<file path="src/rtl/pwm_seq_pkg.sv">
// -----------------------------------------------------------------------------
// pwm_seq_pkg
// Shared types and helpers for the PWM sequencer:
//   - pwm_state_e : sequencer state, 2-bit encoding (IDLE=0, SOFT=1, RUN=2, FAULT=3)
//   - DEF_*       : default divider / timing constants used as parameter defaults
//   - clamp_div   : clamps a divider value into [lo, hi]
// -----------------------------------------------------------------------------
package pwm_seq_pkg;

    typedef enum logic [1:0] {
        ST_IDLE  = 2'd0,
        ST_SOFT  = 2'd1,
        ST_RUN   = 2'd2,
        ST_FAULT = 2'd3
    } pwm_state_e;

    localparam int DEF_CNT_WIDTH     = 16;
    localparam int DEF_START_OFF_DIV = 100;
    localparam int DEF_MIN_OFF_DIV   = 4;
    localparam int DEF_MAX_OFF_DIV   = 1000;
    localparam int DEF_START_CYCLES  = 64;
    localparam int DEF_SLEW_STEP     = 8;

    // Divider values are handled as 32-bit unsigned here so the helper is
    // independent of the instantiating module's CNT_WIDTH.
    function automatic logic [31:0] clamp_div(
        input logic [31:0] val,
        input logic [31:0] lo,
        input logic [31:0] hi
    );
        logic [31:0] res;
        if (val < lo) begin
            res = lo;
        end else if (val > hi) begin
            res = hi;
        end else begin
            res = val;
        end
        return res;
    endfunction

endpackage

</file>
<file path="src/rtl/pwm_seq_ctl_period_det.sv">
// -----------------------------------------------------------------------------
// pwm_period_det
// Detects the start of a PWM period as the rising edge of the monitored
// transmitter output.
// Ports:
//   clk      in  system clock
//   rst      in  asynchronous active-high reset
//   pwm_in   in  monitored PWM output
//   pwm_edge out high for the cycle in which pwm_in is high and its
//                registered copy is still low
// -----------------------------------------------------------------------------
module pwm_period_det (
    input  logic clk,
    input  logic rst,
    input  logic pwm_in,
    output logic pwm_edge
);

    logic pwm_d;
    logic pwm_q;

    always_comb begin
        pwm_d = pwm_in;
    end

    always_ff @(posedge clk or posedge rst) begin
        if (rst) begin
            pwm_q <= 1'b0;
        end else begin
            pwm_q <= pwm_d;
        end
    end

    assign pwm_edge = pwm_in & ~pwm_q;

endmodule

</file>
<file path="src/rtl/pwm_seq_ctl.sv">
// -----------------------------------------------------------------------------
// pwm_seq_ctl
// Sequencer / configuration controller for the PSU PWM transmitter. Runs a
// soft start on the fixed start divider, then applies PID divider requests
// (clamped, optionally slew limited) on PWM period boundaries. A fault forces
// the transmitter back onto its fixed start divider.
//
// Build option: define PWM_SEQ_SLEW_EN to limit each per-period divider move to
// SLEW_STEP. Without it the divider jumps straight to the target in one step.
//
// Ports:
//   clk, rst     clock, asynchronous active-high reset
//   enable       level, high requests operation
//   fault        level, external fault (OCP/OVP)
//   pwm_out      monitored transmitter output (period edge source)
//   req_valid    PID request valid
//   req_off_div  requested off divider
//   req_ready    request accepted on req_valid && req_ready (from state only)
//   off_div      divider driven to the transmitter (registered)
//   pwm_chg      one-cycle load strobe, off_div valid in the same cycle
//   act_ctl      high selects the transmitter's fixed start divider
//   state        current state (IDLE=0, SOFT=1, RUN=2, FAULT=3)
// -----------------------------------------------------------------------------
module pwm_seq_ctl
    import pwm_seq_pkg::*;
#(
    parameter int CNT_WIDTH     = DEF_CNT_WIDTH,
    parameter int START_OFF_DIV = DEF_START_OFF_DIV,
    parameter int MIN_OFF_DIV   = DEF_MIN_OFF_DIV,
    parameter int MAX_OFF_DIV   = DEF_MAX_OFF_DIV,
    parameter int START_CYCLES  = DEF_START_CYCLES,
    parameter int SLEW_STEP     = DEF_SLEW_STEP
) (
    input  logic                 clk,
    input  logic                 rst,
    input  logic                 enable,
    input  logic                 fault,
    input  logic                 pwm_out,
    input  logic                 req_valid,
    input  logic [CNT_WIDTH-1:0] req_off_div,
    output logic                 req_ready,
    output logic [CNT_WIDTH-1:0] off_div,
    output logic                 pwm_chg,
    output logic                 act_ctl,
    output logic [1:0]           state
);

    localparam int CYC_W = $clog2(START_CYCLES + 1);

`ifdef PWM_SEQ_SLEW_EN
    localparam int SLEW_LIMIT = SLEW_STEP;
`else
    // A limit no smaller than the whole divider range means every move
    // reaches the target in a single step.
    localparam int SLEW_LIMIT = (MAX_OFF_DIV > SLEW_STEP) ? MAX_OFF_DIV : SLEW_STEP;
`endif

    localparam logic [CNT_WIDTH-1:0]        START_DIV = CNT_WIDTH'(START_OFF_DIV);
    localparam logic [CNT_WIDTH-1:0]        LIMIT_U   = CNT_WIDTH'(SLEW_LIMIT);
    localparam logic signed [CNT_WIDTH:0]   LIMIT_S   = (CNT_WIDTH+1)'(SLEW_LIMIT);
    localparam logic [CYC_W-1:0]            CYC_END   = CYC_W'(START_CYCLES);

    pwm_state_e             state_q,   state_d;
    logic [CNT_WIDTH-1:0]   target_q,  target_d;
    logic [CNT_WIDTH-1:0]   off_div_q, off_div_d;
    logic                   pwm_chg_q, pwm_chg_d;
    logic                   act_ctl_q, act_ctl_d;
    logic [CYC_W-1:0]       cyc_cnt_q, cyc_cnt_d;

    logic                   pwm_edge;
    logic [CNT_WIDTH-1:0]   req_clamped;
    logic signed [CNT_WIDTH:0] diff;
    logic [CNT_WIDTH-1:0]   step_div;
    logic [CYC_W-1:0]       cyc_inc;

    pwm_period_det u_period_det (
        .clk      (clk),
        .rst      (rst),
        .pwm_in   (pwm_out),
        .pwm_edge (pwm_edge)
    );

    assign req_clamped = CNT_WIDTH'(clamp_div(32'(req_off_div),
                                              32'(MIN_OFF_DIV),
                                              32'(MAX_OFF_DIV)));

    // Signed one-bit-wider difference so moves in either direction never wrap.
    always_comb begin
        diff = $signed({1'b0, target_q}) - $signed({1'b0, off_div_q});
        if (diff > LIMIT_S) begin
            step_div = off_div_q + LIMIT_U;
        end else if (diff < -LIMIT_S) begin
            step_div = off_div_q - LIMIT_U;
        end else begin
            step_div = target_q;
        end
    end

    always_comb begin
        state_d   = state_q;
        target_d  = target_q;
        off_div_d = off_div_q;
        cyc_cnt_d = cyc_cnt_q;
        pwm_chg_d = 1'b0;
        cyc_inc   = cyc_cnt_q + 1'b1;

        if (fault) begin
            // Default pwm_chg_d=0 also suppresses any strobe due this cycle.
            state_d = ST_FAULT;
        end else begin
            case (state_q)
                ST_IDLE: begin
                    if (enable) begin
                        state_d   = ST_SOFT;
                        cyc_cnt_d = '0;
                    end
                end
                ST_FAULT: begin
                    if (!enable) begin
                        state_d   = ST_IDLE;
                        target_d  = START_DIV;
                        off_div_d = START_DIV;
                    end
                end
                default: begin
                    if (!enable) begin
                        // Entering IDLE overrides any request accepted now.
                        state_d   = ST_IDLE;
                        target_d  = START_DIV;
                        off_div_d = START_DIV;
                    end else begin
                        if (pwm_edge) begin
                            if (state_q == ST_SOFT) begin
                                cyc_cnt_d = cyc_inc;
                                if (cyc_inc == CYC_END) begin
                                    state_d   = ST_RUN;
                                    off_div_d = START_DIV;
                                    pwm_chg_d = 1'b1;
                                end
                            end else if (off_div_q != target_q) begin
                                // Steps toward the target held before any
                                // request accepted in this same cycle.
                                off_div_d = step_div;
                                pwm_chg_d = 1'b1;
                            end
                        end
                        if (req_valid) begin
                            target_d = req_clamped;
                        end
                    end
                end
            endcase
        end

        act_ctl_d = (state_d != ST_RUN);
    end

    always_ff @(posedge clk or posedge rst) begin
        if (rst) begin
            state_q   <= ST_IDLE;
            target_q  <= START_DIV;
            off_div_q <= START_DIV;
            pwm_chg_q <= 1'b0;
            act_ctl_q <= 1'b1;
            cyc_cnt_q <= '0;
        end else begin
            state_q   <= state_d;
            target_q  <= target_d;
            off_div_q <= off_div_d;
            pwm_chg_q <= pwm_chg_d;
            act_ctl_q <= act_ctl_d;
            cyc_cnt_q <= cyc_cnt_d;
        end
    end

    assign req_ready = (state_q == ST_SOFT) || (state_q == ST_RUN);
    assign off_div   = off_div_q;
    assign pwm_chg   = pwm_chg_q;
    assign act_ctl   = act_ctl_q;
    assign state     = state_q;

endmodule

</file>
<file path="config.mk">
export PLATFORM = asap7
export DESIGN_NAME = pwm_seq_ctl
export DESIGN_NICKNAME = d
export VERILOG_FILES = /design/src/rtl/pwm_seq_pkg.sv /design/src/rtl/pwm_seq_ctl_period_det.sv /design/src/rtl/pwm_seq_ctl.sv
export SDC_FILE = /design/constraint.sdc
export NUM_CORES = 1
export LEC_CHECK = 0
export ABC_AREA = 0
export BUFFER_PORTS_ARGS = -buffer_cell BUFx4_ASAP7_75t_R
export CAP_MARGIN = 20
export CORE_MARGIN = 3
export CORE_UTILIZATION = 55
export CORNER = BC
export CTS_CLUSTER_DIAMETER = 40
export CTS_CLUSTER_SIZE = 30
export DETAILED_ROUTE_END_ITERATION = 6
export GPL_TIMING_DRIVEN = 1
export HOLD_SLACK_MARGIN = 3.0
export PLACE_DENSITY_LB_ADDON = 0.05
export RECOVER_POWER = 25
export SYNTH_ARGS = -nofsm -noshare
export SYNTH_HDL_FRONTEND = slang
export SYNTH_SLANG_ARGS = --single-unit
</file>
<file path="constraint.sdc">
# times in ps, capacitances in fF
create_clock -name clk -period 486 [get_ports clk]
set_clock_uncertainty 15 [all_clocks]
set_input_delay 24.3 -clock clk [delete_from_list [all_inputs] [get_ports clk]]
set_output_delay 24.3 -clock clk [all_outputs]
set_load 5 [all_outputs]
</file>
# --- Word level (Yosys, flattened, before mapping) ---
# Cells that the tools add are included.
totals:
  wordCells: 73
  out_inout_bits: 21
  reg_bits: 44
  inputBits: 22
op_classes:
  addsub: 4
  n_reduce_logical: 8
  order_cmp: 4
  n_eq_ne: 11
  bitwise: 5
  n_mux: 34
op_table:
  columns: ["op", "count"]
  rows:
  - ["two-way mux 16 bit", 12]
  - ["case mux 16 bit (2 select lines)", 2]
  - ["two-way mux 7 bit", 4]
  - ["greater-than comparator 17 x 11 -> 1 bit (second input constant)", 1]
  - ["less-than comparator 17 x 11 -> 1 bit (second input constant)", 1]
  - ["subtractor 16 x 16 -> 17 bit", 1]
  - ["adder 16 x 10 -> 16 bit (second input constant)", 1]
  - ["greater-than comparator 16 x 10 -> 1 bit (second input constant)", 1]
  - ["less-than comparator 16 x 3 -> 1 bit (second input constant)", 1]
  - ["!= test 16 bit", 1]
  - ["subtractor 16 x 10 -> 16 bit (second input constant)", 1]
  - ["two-way mux 2 bit", 7]
  - ["case mux 7 bit (2 select lines)", 1]
  - ["adder 7 x 1 -> 7 bit (second input constant)", 1]
  - ["== test 7 bit (second input constant)", 1]
  - ["two-way mux 1 bit", 7]
  - ["AND reduction 6 bit", 1]
  - ["AND reduction 5 bit", 1]
  - ["== test 2 bit (second input constant)", 2]
  - ["!= test 2 x 1 -> 1 bit (second input constant)", 2]
  - ["!= test 2 bit (second input constant)", 2]
  - ["NOT 1 bit", 4]
  - ["case mux 2 bit (2 select lines)", 1]
  - ["AND reduction 4 bit", 1]
  - ["8 further kinds", 9]

# --- Longest topological paths before layout ---
# Gate-level depths: netlist (run 1).
logic_depth:
  word_depth: 9
  depth_mapped: 13
  ltp_nobuf: 10

# --- Cells and area by module ---
# From an unflattened synthesis (run 1), not the netlist that was laid out.
unflattened:
  cells_unflattened: 352
  hier_area_um2: 47.064
by_module_without_submodules:
  columns: ["mod", "area_per_inst_um2", "n_inst", "seq_area_each_um2", "cells_per_inst"]
  rows:
  - ["pwm_seq_ctl", 46.452, 1, 14.026, 348]
  - ["pwm_period_det", 0.612, 1, 0.379, 4]

# --- Least setup slack after synthesis (run 1) ---
# Ideal clock, no wire load.
synth_path:
  path_type: "reg2reg"
  from: "register off_div_q[2] (netlist: off_div[2])"
  to: "register off_div_q[6] (netlist: off_div[6])"
  t_required_ps: 456.3
  synth_period_minus_slack_ps: 329.0
  t_arrival_ps: 299.3
  slack_ps: 157.0
  setup_time_ps: 14.7
  stages_incl_launch_ff: 13
  n_path_buf: 2
  path_cell_list: "DFFASRHQNx1 > XNOR2x2 > AND2x2 > AO32x1 > AO32x1 > AO21x1 > XOR2x2 > NOR3x1 > OR3x2 > BUFx6f > BUFx12f > AOI21x1 > OA31x2"
synth_via:
  elab_chain_cells: 9
  word_cells_on_any_way: 15
  cone_classes: "add/sub: 3; order compare: 2; eq/ne: 2; mux: 7; reduce/logical: 1"
synth_lines:
  columns: ["item", "line_no", "rtl"]
  rows:
  - ["start: declaration", "pwm_seq_ctl.sv:65", "logic [CNT_WIDTH-1:0] off_div_q, off_div_d;"]
  - ["start signal: assignment", "pwm_seq_ctl.sv:169", "off_div_q <= off_div_d;"]
  - ["subtractor 16 x 16 -> 17 bit", "pwm_seq_ctl.sv:89", "diff = $signed({1'b0, target_q}) - $signed({1'b0, off_div_q});"]
  - ["less-than comparator 17 x 11 -> 1 bit", "pwm_seq_ctl.sv:92", "end else if (diff < -LIMIT_S) begin"]
  - ["two-way mux 16 bit", "pwm_seq_ctl.sv:92", null]
  - ["two-way mux 16 bit", "pwm_seq_ctl.sv:90", "if (diff > LIMIT_S) begin"]
  - ["two-way mux 16 bit", "pwm_seq_ctl.sv:140", "end else if (off_div_q != target_q) begin"]
  - ["two-way mux 16 bit", "pwm_seq_ctl.sv:133", "if (state_q == ST_SOFT) begin"]
  - ["two-way mux 16 bit", "pwm_seq_ctl.sv:132", "if (pwm_edge) begin"]
  - ["two-way mux 16 bit", "pwm_seq_ctl.sv:126", "if (!enable) begin"]
  - ["case mux 16 bit (2 select lines)", "pwm_seq_ctl.sv:111", "case (state_q)"]
# Parallel ways exist; a longest one is shown, timed or not. The select of a mux whose other input is x is not followed.
# A chain may end at the register's enable or synchronous reset.

# --- Worst setup path after layout (run 1) ---
layout_path:
  from: "register off_div_q[3] (netlist: off_div[3])"
  to: "register off_div_q[0] (netlist: off_div[0])"
# Same word-level chain as after synthesis.

==> results of run 1 <==
-- sequential cells by signal, indices dropped and copies added, names as in the netlist --
signal,count
off_div,16
target_q,10
cyc_cnt_q,7
state,2
act_ctl,1
pwm_chg,1
u_period_det.pwm_q,1
-- per-stage QoR --
| step | std cells | instance area, um^2 | setup slack [ps] | total power [W] |
|---|---|---|---|---|
| 6_report | 505 | 54.3 | 125 | 0.000426 |
| 5_1_grt | 505 | 54.3 | 114 | 0.000441 |
| 4_1_cts | 505 | 54.3 | 128 | 0.000427 |
| 3_5_place_dp | 471 | 51.8 | 130 | 0.000362 |
| 3_3_place_gp | 471 | 51.8 | 136 | 0.000360 |
| 2_1_floorplan | 380 | 47.3 | 157 | 0.000339 |
-- worst paths after layout --
| kind | startpoint | cells past startpoint | to |
|---|---|---|---|
| worst max-delay path | off_div[3]$_DFFE_PP0P_ | 10 | off_div[0]$_DFFE_PP0P_ |
| worst min-delay path | rst | 4 | off_div[10]$_DFFE_PP0P_ |
| worst max register to register | off_div[3]$_DFFE_PP0P_ | 10 | off_div[0]$_DFFE_PP0P_ |
| worst min register to register | cyc_cnt_q[3]$_DFFE_PP0P_ | 1 | cyc_cnt_q[3]$_DFFE_PP0P_ |
| max in group asynchronous | rst | 5 | target_q[2]$_DFFE_PP1P_ |
| min in group clk | req_valid | 3 | target_q[5]$_DFFE_PP1P_ |
-- cell families (layout without fill, tap and decap cells) --
| kind of cell | after synthesis | in the layout | synth area share [%] |
|---|---|---|---|
| AND/OR/NAND/NOR | 109 | 109 | 22.8 |
| XOR/XNOR | 26 | 26 | 9.36 |
| adder cells (fa/ha/maj) | 2 | 2 | 0.575 |
| other | 1 | 38 | 0.0958 |
| AO/OA/AOI/OAI | 108 | 108 | 27.8 |
| flip-flops | 38 | 38 | 31.6 |
| buffers and inverters | 59 | 120 | 7.76 |
-- cell usage after synthesis, drive strengths merged, types with 2 or more instances --
| master | number |
|---|---|
| OA211 | 9 |
| AO221 | 3 |
| XNOR2 | 21 |
| AND2 | 19 |
| OR4 | 7 |
| INV | 43 |
| NOR3 | 4 |
| NAND3 | 3 |
| BUF | 16 |
| OA21 | 17 |
| AND3 | 14 |
| AO21 | 32 |
| AOI22 | 3 |
| OR3 | 14 |
| AND4 | 11 |
| MAJ | 2 |
| AO22 | 6 |
| AO31 | 4 |
| NOR2 | 9 |
| OR2 | 4 |
| DFFASRHQN | 38 |
| AO32 | 15 |
| XOR2 | 5 |
| AOI21 | 5 |
| OAI21 | 8 |
| NAND2 | 23 |
| OA31 | 3 |
-- per-layer routing --
| metal | vias up | wire, um | global-route usage (%) | part of all wire (%) |
|---|---|---|---|---|
| M7 | - | 0 | 0 | 0 |
| M5 | 0 | 17 | 0.942 | 1.7 |
| M2 | 1898 | 340 | 10.6 | 33 |
| M1 | 1363 | - | - | - |
| M6 | 0 | 0 | 0 | 0 |
| M4 | 23 | 152 | 3.47 | 15 |
| M3 | 174 | 512 | 11.3 | 50 |
-- power breakdown --
| group | switching, W | internal [W] | total [W] |
|---|---|---|---|
| combinational | 0.000127 | 0.000128 | 0.000255 |
| sequential | 0.0000151 | 0.0000952 | 0.000110 |
| clock | 0.0000414 | 0.0000191 | 0.0000605 |
-- area by class of cell --
class	count	share of cell area [%]
Clock buffer	6	0.805
Clock inverter	2	0.295
Inverter	43	3.46
Multi-Input combinational cell	245	50.9
Sequential cell	38	26.5
Tap cell	64	3.44
Tie cell	38	3.06
Timing Repair Buffer	69	11.5
-- repair_timing --
item | in CTS | in global routing
endpoints found under the hold margin | 25 | 0
gates resized for setup | 0 | 0
hold buffers | 26 | 0
endpoints found under the setup margin | 0 | 0
-- tightest hold or removal path, cell delays in order --
cell and delay [ps]:
BUFx2 10, BUFx4 17, BUFx2 12, INVx1 28
==> flow_summary_export.csv, run 1 <==
group,metric,value,unit
outcome,status,"finished clean",
setup_path,setup.worst_path.class,"flip-flop to flip-flop",
layout,utilization,69.3,%
timing,max_freq,2.77,GHz
clocking,htreeDepth,2,
timing,min_period,361,ps
power,vdd_drop_max,0.00224,V
synthesis,ys_types,40,
timing,rsz0062_at_grt,"no",
synthesis,yosys.area.top_type,"DFFASRHQNx1",
flow_run,drv_cap,0,
synthesis,synthFlopType,"DFFASRHQNx1",
grt,grt_pass1_wl,1.64,mm
setup_path,cp_data_arrival_time,376,ps
layout,fillers,445,
die,dieWidth,15.1,um
clocking,cts_made_buffers,5,
route,ant_nets,0,
grt,grt_max_degree,29,
power,power.density,7850,mW/mm^2
synthesis,synth_top_area_share,31.6,%
timing,whs,7.87,ps
route,drt-total-wl,1.02,mm
route,post-route-drc-count,0,
min_path,hold_class,"input port to asynchronous set/reset pin",
die,fp-row-count,32,
setup_path,slowest_stage,"DFFASRHQNx1",
power,leakagePower,31.7,nW
synthesis,yosysSeqAreaShare,31.6,%
placed_design,gp_congestion,0.594,
synthesis,synth_area_per_cell,0.133,um^2
synthesis,synth-seq-cells,38,
setup_path,required,500,ps
timing,finalCritPeriodShare,74.4,%
setup_path,crit_fanout,9,
clocking,cts_tree,"done",
layout,most-common-layout-cells,"INVx1, BUFx4, DFFASRHQNx1, TIEHIx1, BUFx2",
route,initialDrtViolationCount,95,
timing,hold_viol,0,
setup_path,cp.buffers_inverters,0,
die,dieArea,228,um^2
grt,grt_pass1_vias,3327,
setup_path,crit_chain,"XNOR2x1 -> AND2x2 -> AO32x1 -> AO32x1 -> XOR2x2 -> AND4x1 -> AO31x2 -> OR3x1 -> AO31x2 -> AO22x1",
setup_path,setup.worst_path.start_class,"flip-flop",
layout,multiInputGateArea,27.6,um^2
setup_path,r2r_setup_slack,125,ps
synthesis,postSynthCellCount,343,
die,initial_core_util,58.2,%
route,via_per_inst,6.85,
grt,grt_use_total,5.45,%
route,firstDrtPassIters,3,
layout,layout-drive-gt1-share,36.1,%
clocking,clk_pin_slew,29,ps
setup_path,crit_family,"compound AO/OA/AOI/OAI gates",
clocking,postCtsSetupRepairBufs,0,
route,wl_per_cell,2.03,um
die,die_h,15.1,um
clocking,cts.sinks,38,
layout,nNetsFinal,462,
layout,n_antenna_cell,0,
placed_design,port_buffers,42,
grt,overflow,0,
layout,seqCellArea,14.4,um^2
timing,slew_headroom,67.9,%
setup_path,end_kind,"flip-flop",
clocking,clk_latency,41,ps
clocking,clk_path_buf_depth,2,
timing,setup_tns,0,ps
die,core-area,78.4,um^2
timing,drv_slew,0,
timing,finalSetupViolCount,0,
route,num_vias,3458,
synthesis,ys_async_sr_fraction,100,%
timing,worst_pin_slew,103,ps
setup_path,slowest_delay,66,ps
synthesis,ys_warn_count,1,
die,boundaryPins,43,
synthesis,yosys-top-cells-area,"DFFASRHQNx1, AO21x1, XNOR2x2",
clocking,cts_root_buf,"BUFx2",
layout,layout_commonest_cell,"INVx1",
synthesis,synth_area,45.6,um^2
layout,syn_to_final_growth,19.0,%
placed_design,dp.final_hpwl,828,um
Power figures use the tool's default switching activity.
==> run 2: changes to the inputs <==
--- a/config.mk
+++ b/config.mk
@@ -9,7 +9,7 @@
 export BUFFER_PORTS_ARGS = -buffer_cell BUFx4_ASAP7_75t_R
 export CAP_MARGIN = 20
 export CORE_MARGIN = 3
-export CORE_UTILIZATION = 55
+export CORE_UTILIZATION = 53
 export CORNER = BC
 export CTS_CLUSTER_DIAMETER = 40
 export CTS_CLUSTER_SIZE = 30
==> constraint.sdc (replaced) <==
# times in ps, capacitances in fF
create_clock -name clk -period 320 [get_ports clk]
set_clock_uncertainty 15 [all_clocks]
set_input_delay 16 -clock clk [delete_from_list [all_inputs] [get_ports clk]]
set_output_delay 16 -clock clk [all_outputs]
set_load 5 [all_outputs]
==> run 2 against run 1 <==
Compared with the run above: the flow now finishes with violations (negative setup slack); final cell count is 12% higher; global-route usage is 0.29 points higher; critical path depth is 1 higher; total power is 73% higher; highest routed layer unchanged; sequential cell count stayed put; fmax is 11% higher; critical path type unchanged; sequential power is 46% higher; design area is 10% higher.
==> flow_summary_export.csv, run 2 (synthesis gave the netlist of run 1 again) <==
group,metric,value,unit
outcome,status,"finished with violations",
outcome,violations,"negative setup slack",
power,vdd_drop_max,0.00361,V
clocking,htreeDepth,2,
clocking,cts.sinks,38,
clocking,clk_path_buf_depth,2,
layout,n_antenna_cell,0,
timing,whs,4.47,ps
grt,grt_use_total,5.74,%
die,dieArea,233,um^2
timing,rsz0062_at_grt,"yes",
placed_design,placed_cells,510,
clocking,cts_made_buffers,5,
die,boundaryPins,43,
setup_path,cp.buffers_inverters,1,
die,die_h,15.3,um
flow_run,drv_cap,0,
grt,overflow,0,
timing,layout_setup_ws,-4.85,ps
die,initial_core_util,55.5,%
grt,grt_pass1_wl,1.75,mm
clocking,clk_pin_slew,28,ps
setup_path,setup.worst_path.start_class,"flip-flop",
placed_design,port_buffers,42,
route,initialDrtViolationCount,64,
timing,slew_headroom,56.5,%
layout,largest_reg_flops,16,
route,num_vias,3816,
setup_path,slowest_delay,55,ps
setup_path,crit_family,"compound AO/OA/AOI/OAI gates",
route,drt-total-wl,1.09,mm
setup_path,end_kind,"flip-flop",
power,leakagePower,38.2,nW
route,ant_nets,0,
route,wl_per_cell,1.94,um
setup_path,critPathMostFrequentCell,"AO32x1",
layout,nNetsFinal,520,
die,fp-row-count,33,
timing,max_freq,3.08,GHz
min_path,hold_class,"input port to flip-flop",
route,post-route-drc-count,0,
clocking,cts_root_buf,"BUFx2",
timing,worst_pin_slew,139,ps
die,core-area,82.3,um^2
layout,fin_cells,565,
timing,drv_slew,0,
placed_design,gp_congestion,0.555,
route,via_per_inst,6.75,
setup_path,crit_chain,"XNOR2x1 -> AND2x2 -> AO32x1 -> AO32x1 -> AO21x1 -> XOR2x2 -> NOR3x1 -> OR3x2 -> BUFx6f -> AOI211x1 -> AO22x1",
timing,hold_viol,0,
grt,grt_max_degree,39,
timing,finalSetupViolCount,5,
timing,setup_tns,-11.3,ps
route,firstDrtPassIters,4,
layout,syn_to_final_growth,30.9,%
setup_path,setup.worst_path.class,"flip-flop to flip-flop",
setup_path,cp_data_arrival_time,336,ps
grt,grt_pass1_vias,3475,
setup_path,required,331,ps
power,power.density,12400,mW/mm^2
die,dieWidth,15.3,um
power,power,0.000739,W
layout,layout_commonest_cell,"BUFx2",
clocking,clk_latency,41,ps
setup_path,slowest_stage,"DFFASRHQNx1",
placed_design,dp.final_hpwl,873,um
setup_path,crit_fanout,4,
clocking,cts_tree,"done",
layout,fillers,449,
layout,most-common-layout-cells,"BUFx2, INVx1, BUFx4, BUFx3",
timing,finalCritPeriodShare,102,%
timing,min_period,325,ps
layout,layout-drive-gt1-share,43.7,%
run 2: cell count changes in the layout (fill, tap and decap cells not counted), sizes merged:
cell	delta
INV	-1
BUF	+59
run 2: worst paths after layout:
kind	from	endpoint	slack, ps	depth (start not counted)
max	target_q[3]$_DFFE_PP0P_	off_div[0]$_DFFE_PP0P_	-5	11
min	enable	act_ctl$_DFF_PP1_	4	4
max reg2reg	target_q[3]$_DFFE_PP0P_	off_div[0]$_DFFE_PP0P_	-5	11
min reg2reg	cyc_cnt_q[3]$_DFFE_PP0P_	cyc_cnt_q[3]$_DFFE_PP0P_	26	1
max in group asynchronous	rst	off_div[5]$_DFFE_PP1P_	199	5
min in group asynchronous	rst	cyc_cnt_q[2]$_DFFE_PP0P_	25	5
run 2: timing repair:
action                                  4_1_cts  5_1_grt
hold buffers                                 36        2
pin swaps                                     6       11
hold endpoints to repair                     47        4
endpoints found under the setup margin       10       13
setup buffers                                 2        7
resized for setup                             2        2
run 2: area by class of cell:
type / count / area, um^2 / area share (%)
Multi-Input combinational cell: 245 / 27.7 / 46.3
Sequential cell: 38 / 14.4 / 24.1
Timing Repair Buffer: 127 / 11.4 / 19.2
Tap cell: 66 / 1.92 / 3.22
Inverter: 43 / 1.88 / 3.15
Tie cell: 38 / 1.66 / 2.78
Clock buffer: 7 / 0.671 / 1.12
Clock inverter: 1 / 0.102 / 0.171
run 2: routing by layer:
| metal | GRT usage (%) | part of all wire, % | vias up | wire length [um] |
|---|---|---|---|---|
| M1 | - | - | 1479 | - |
| M2 | 12.4 | 35 | 2071 | 385 |
| M3 | 11.2 | 48 | 243 | 522 |
| M4 | 3.30 | 15 | 23 | 169 |
| M5 | 0.952 | 1.5 | 0 | 16 |
| M6 | 0 | 0 | 0 | 0 |
| M7 | 0 | 0 | - | 0 |
run 2: per-stage QoR:
step,area [um^2],setup WS (ps),util (%)
finish,59.7,-4.85,72.6
global route,59.7,-12.2,72.6
CTS,58.9,-3.54,71.6
detailed placement,55.3,-1.60,67.2
global placement,55.3,1.21,67.2
floorplan,47.3,-3.55,-
run 2: where the power goes:
group	total, W	internal, W	leakage [nW]	switching [W]
sequential	0.000161	0.000145	4.20	0.0000167
combinational	0.000465	0.000252	33.4	0.000213
clock	0.000112	0.0000490	0.571	0.0000635
run 2: worst min-delay path, stage by stage:
cell and delay [ps]:
BUFx2 10, BUFx4 19, INVx1 9, OR3x1 20
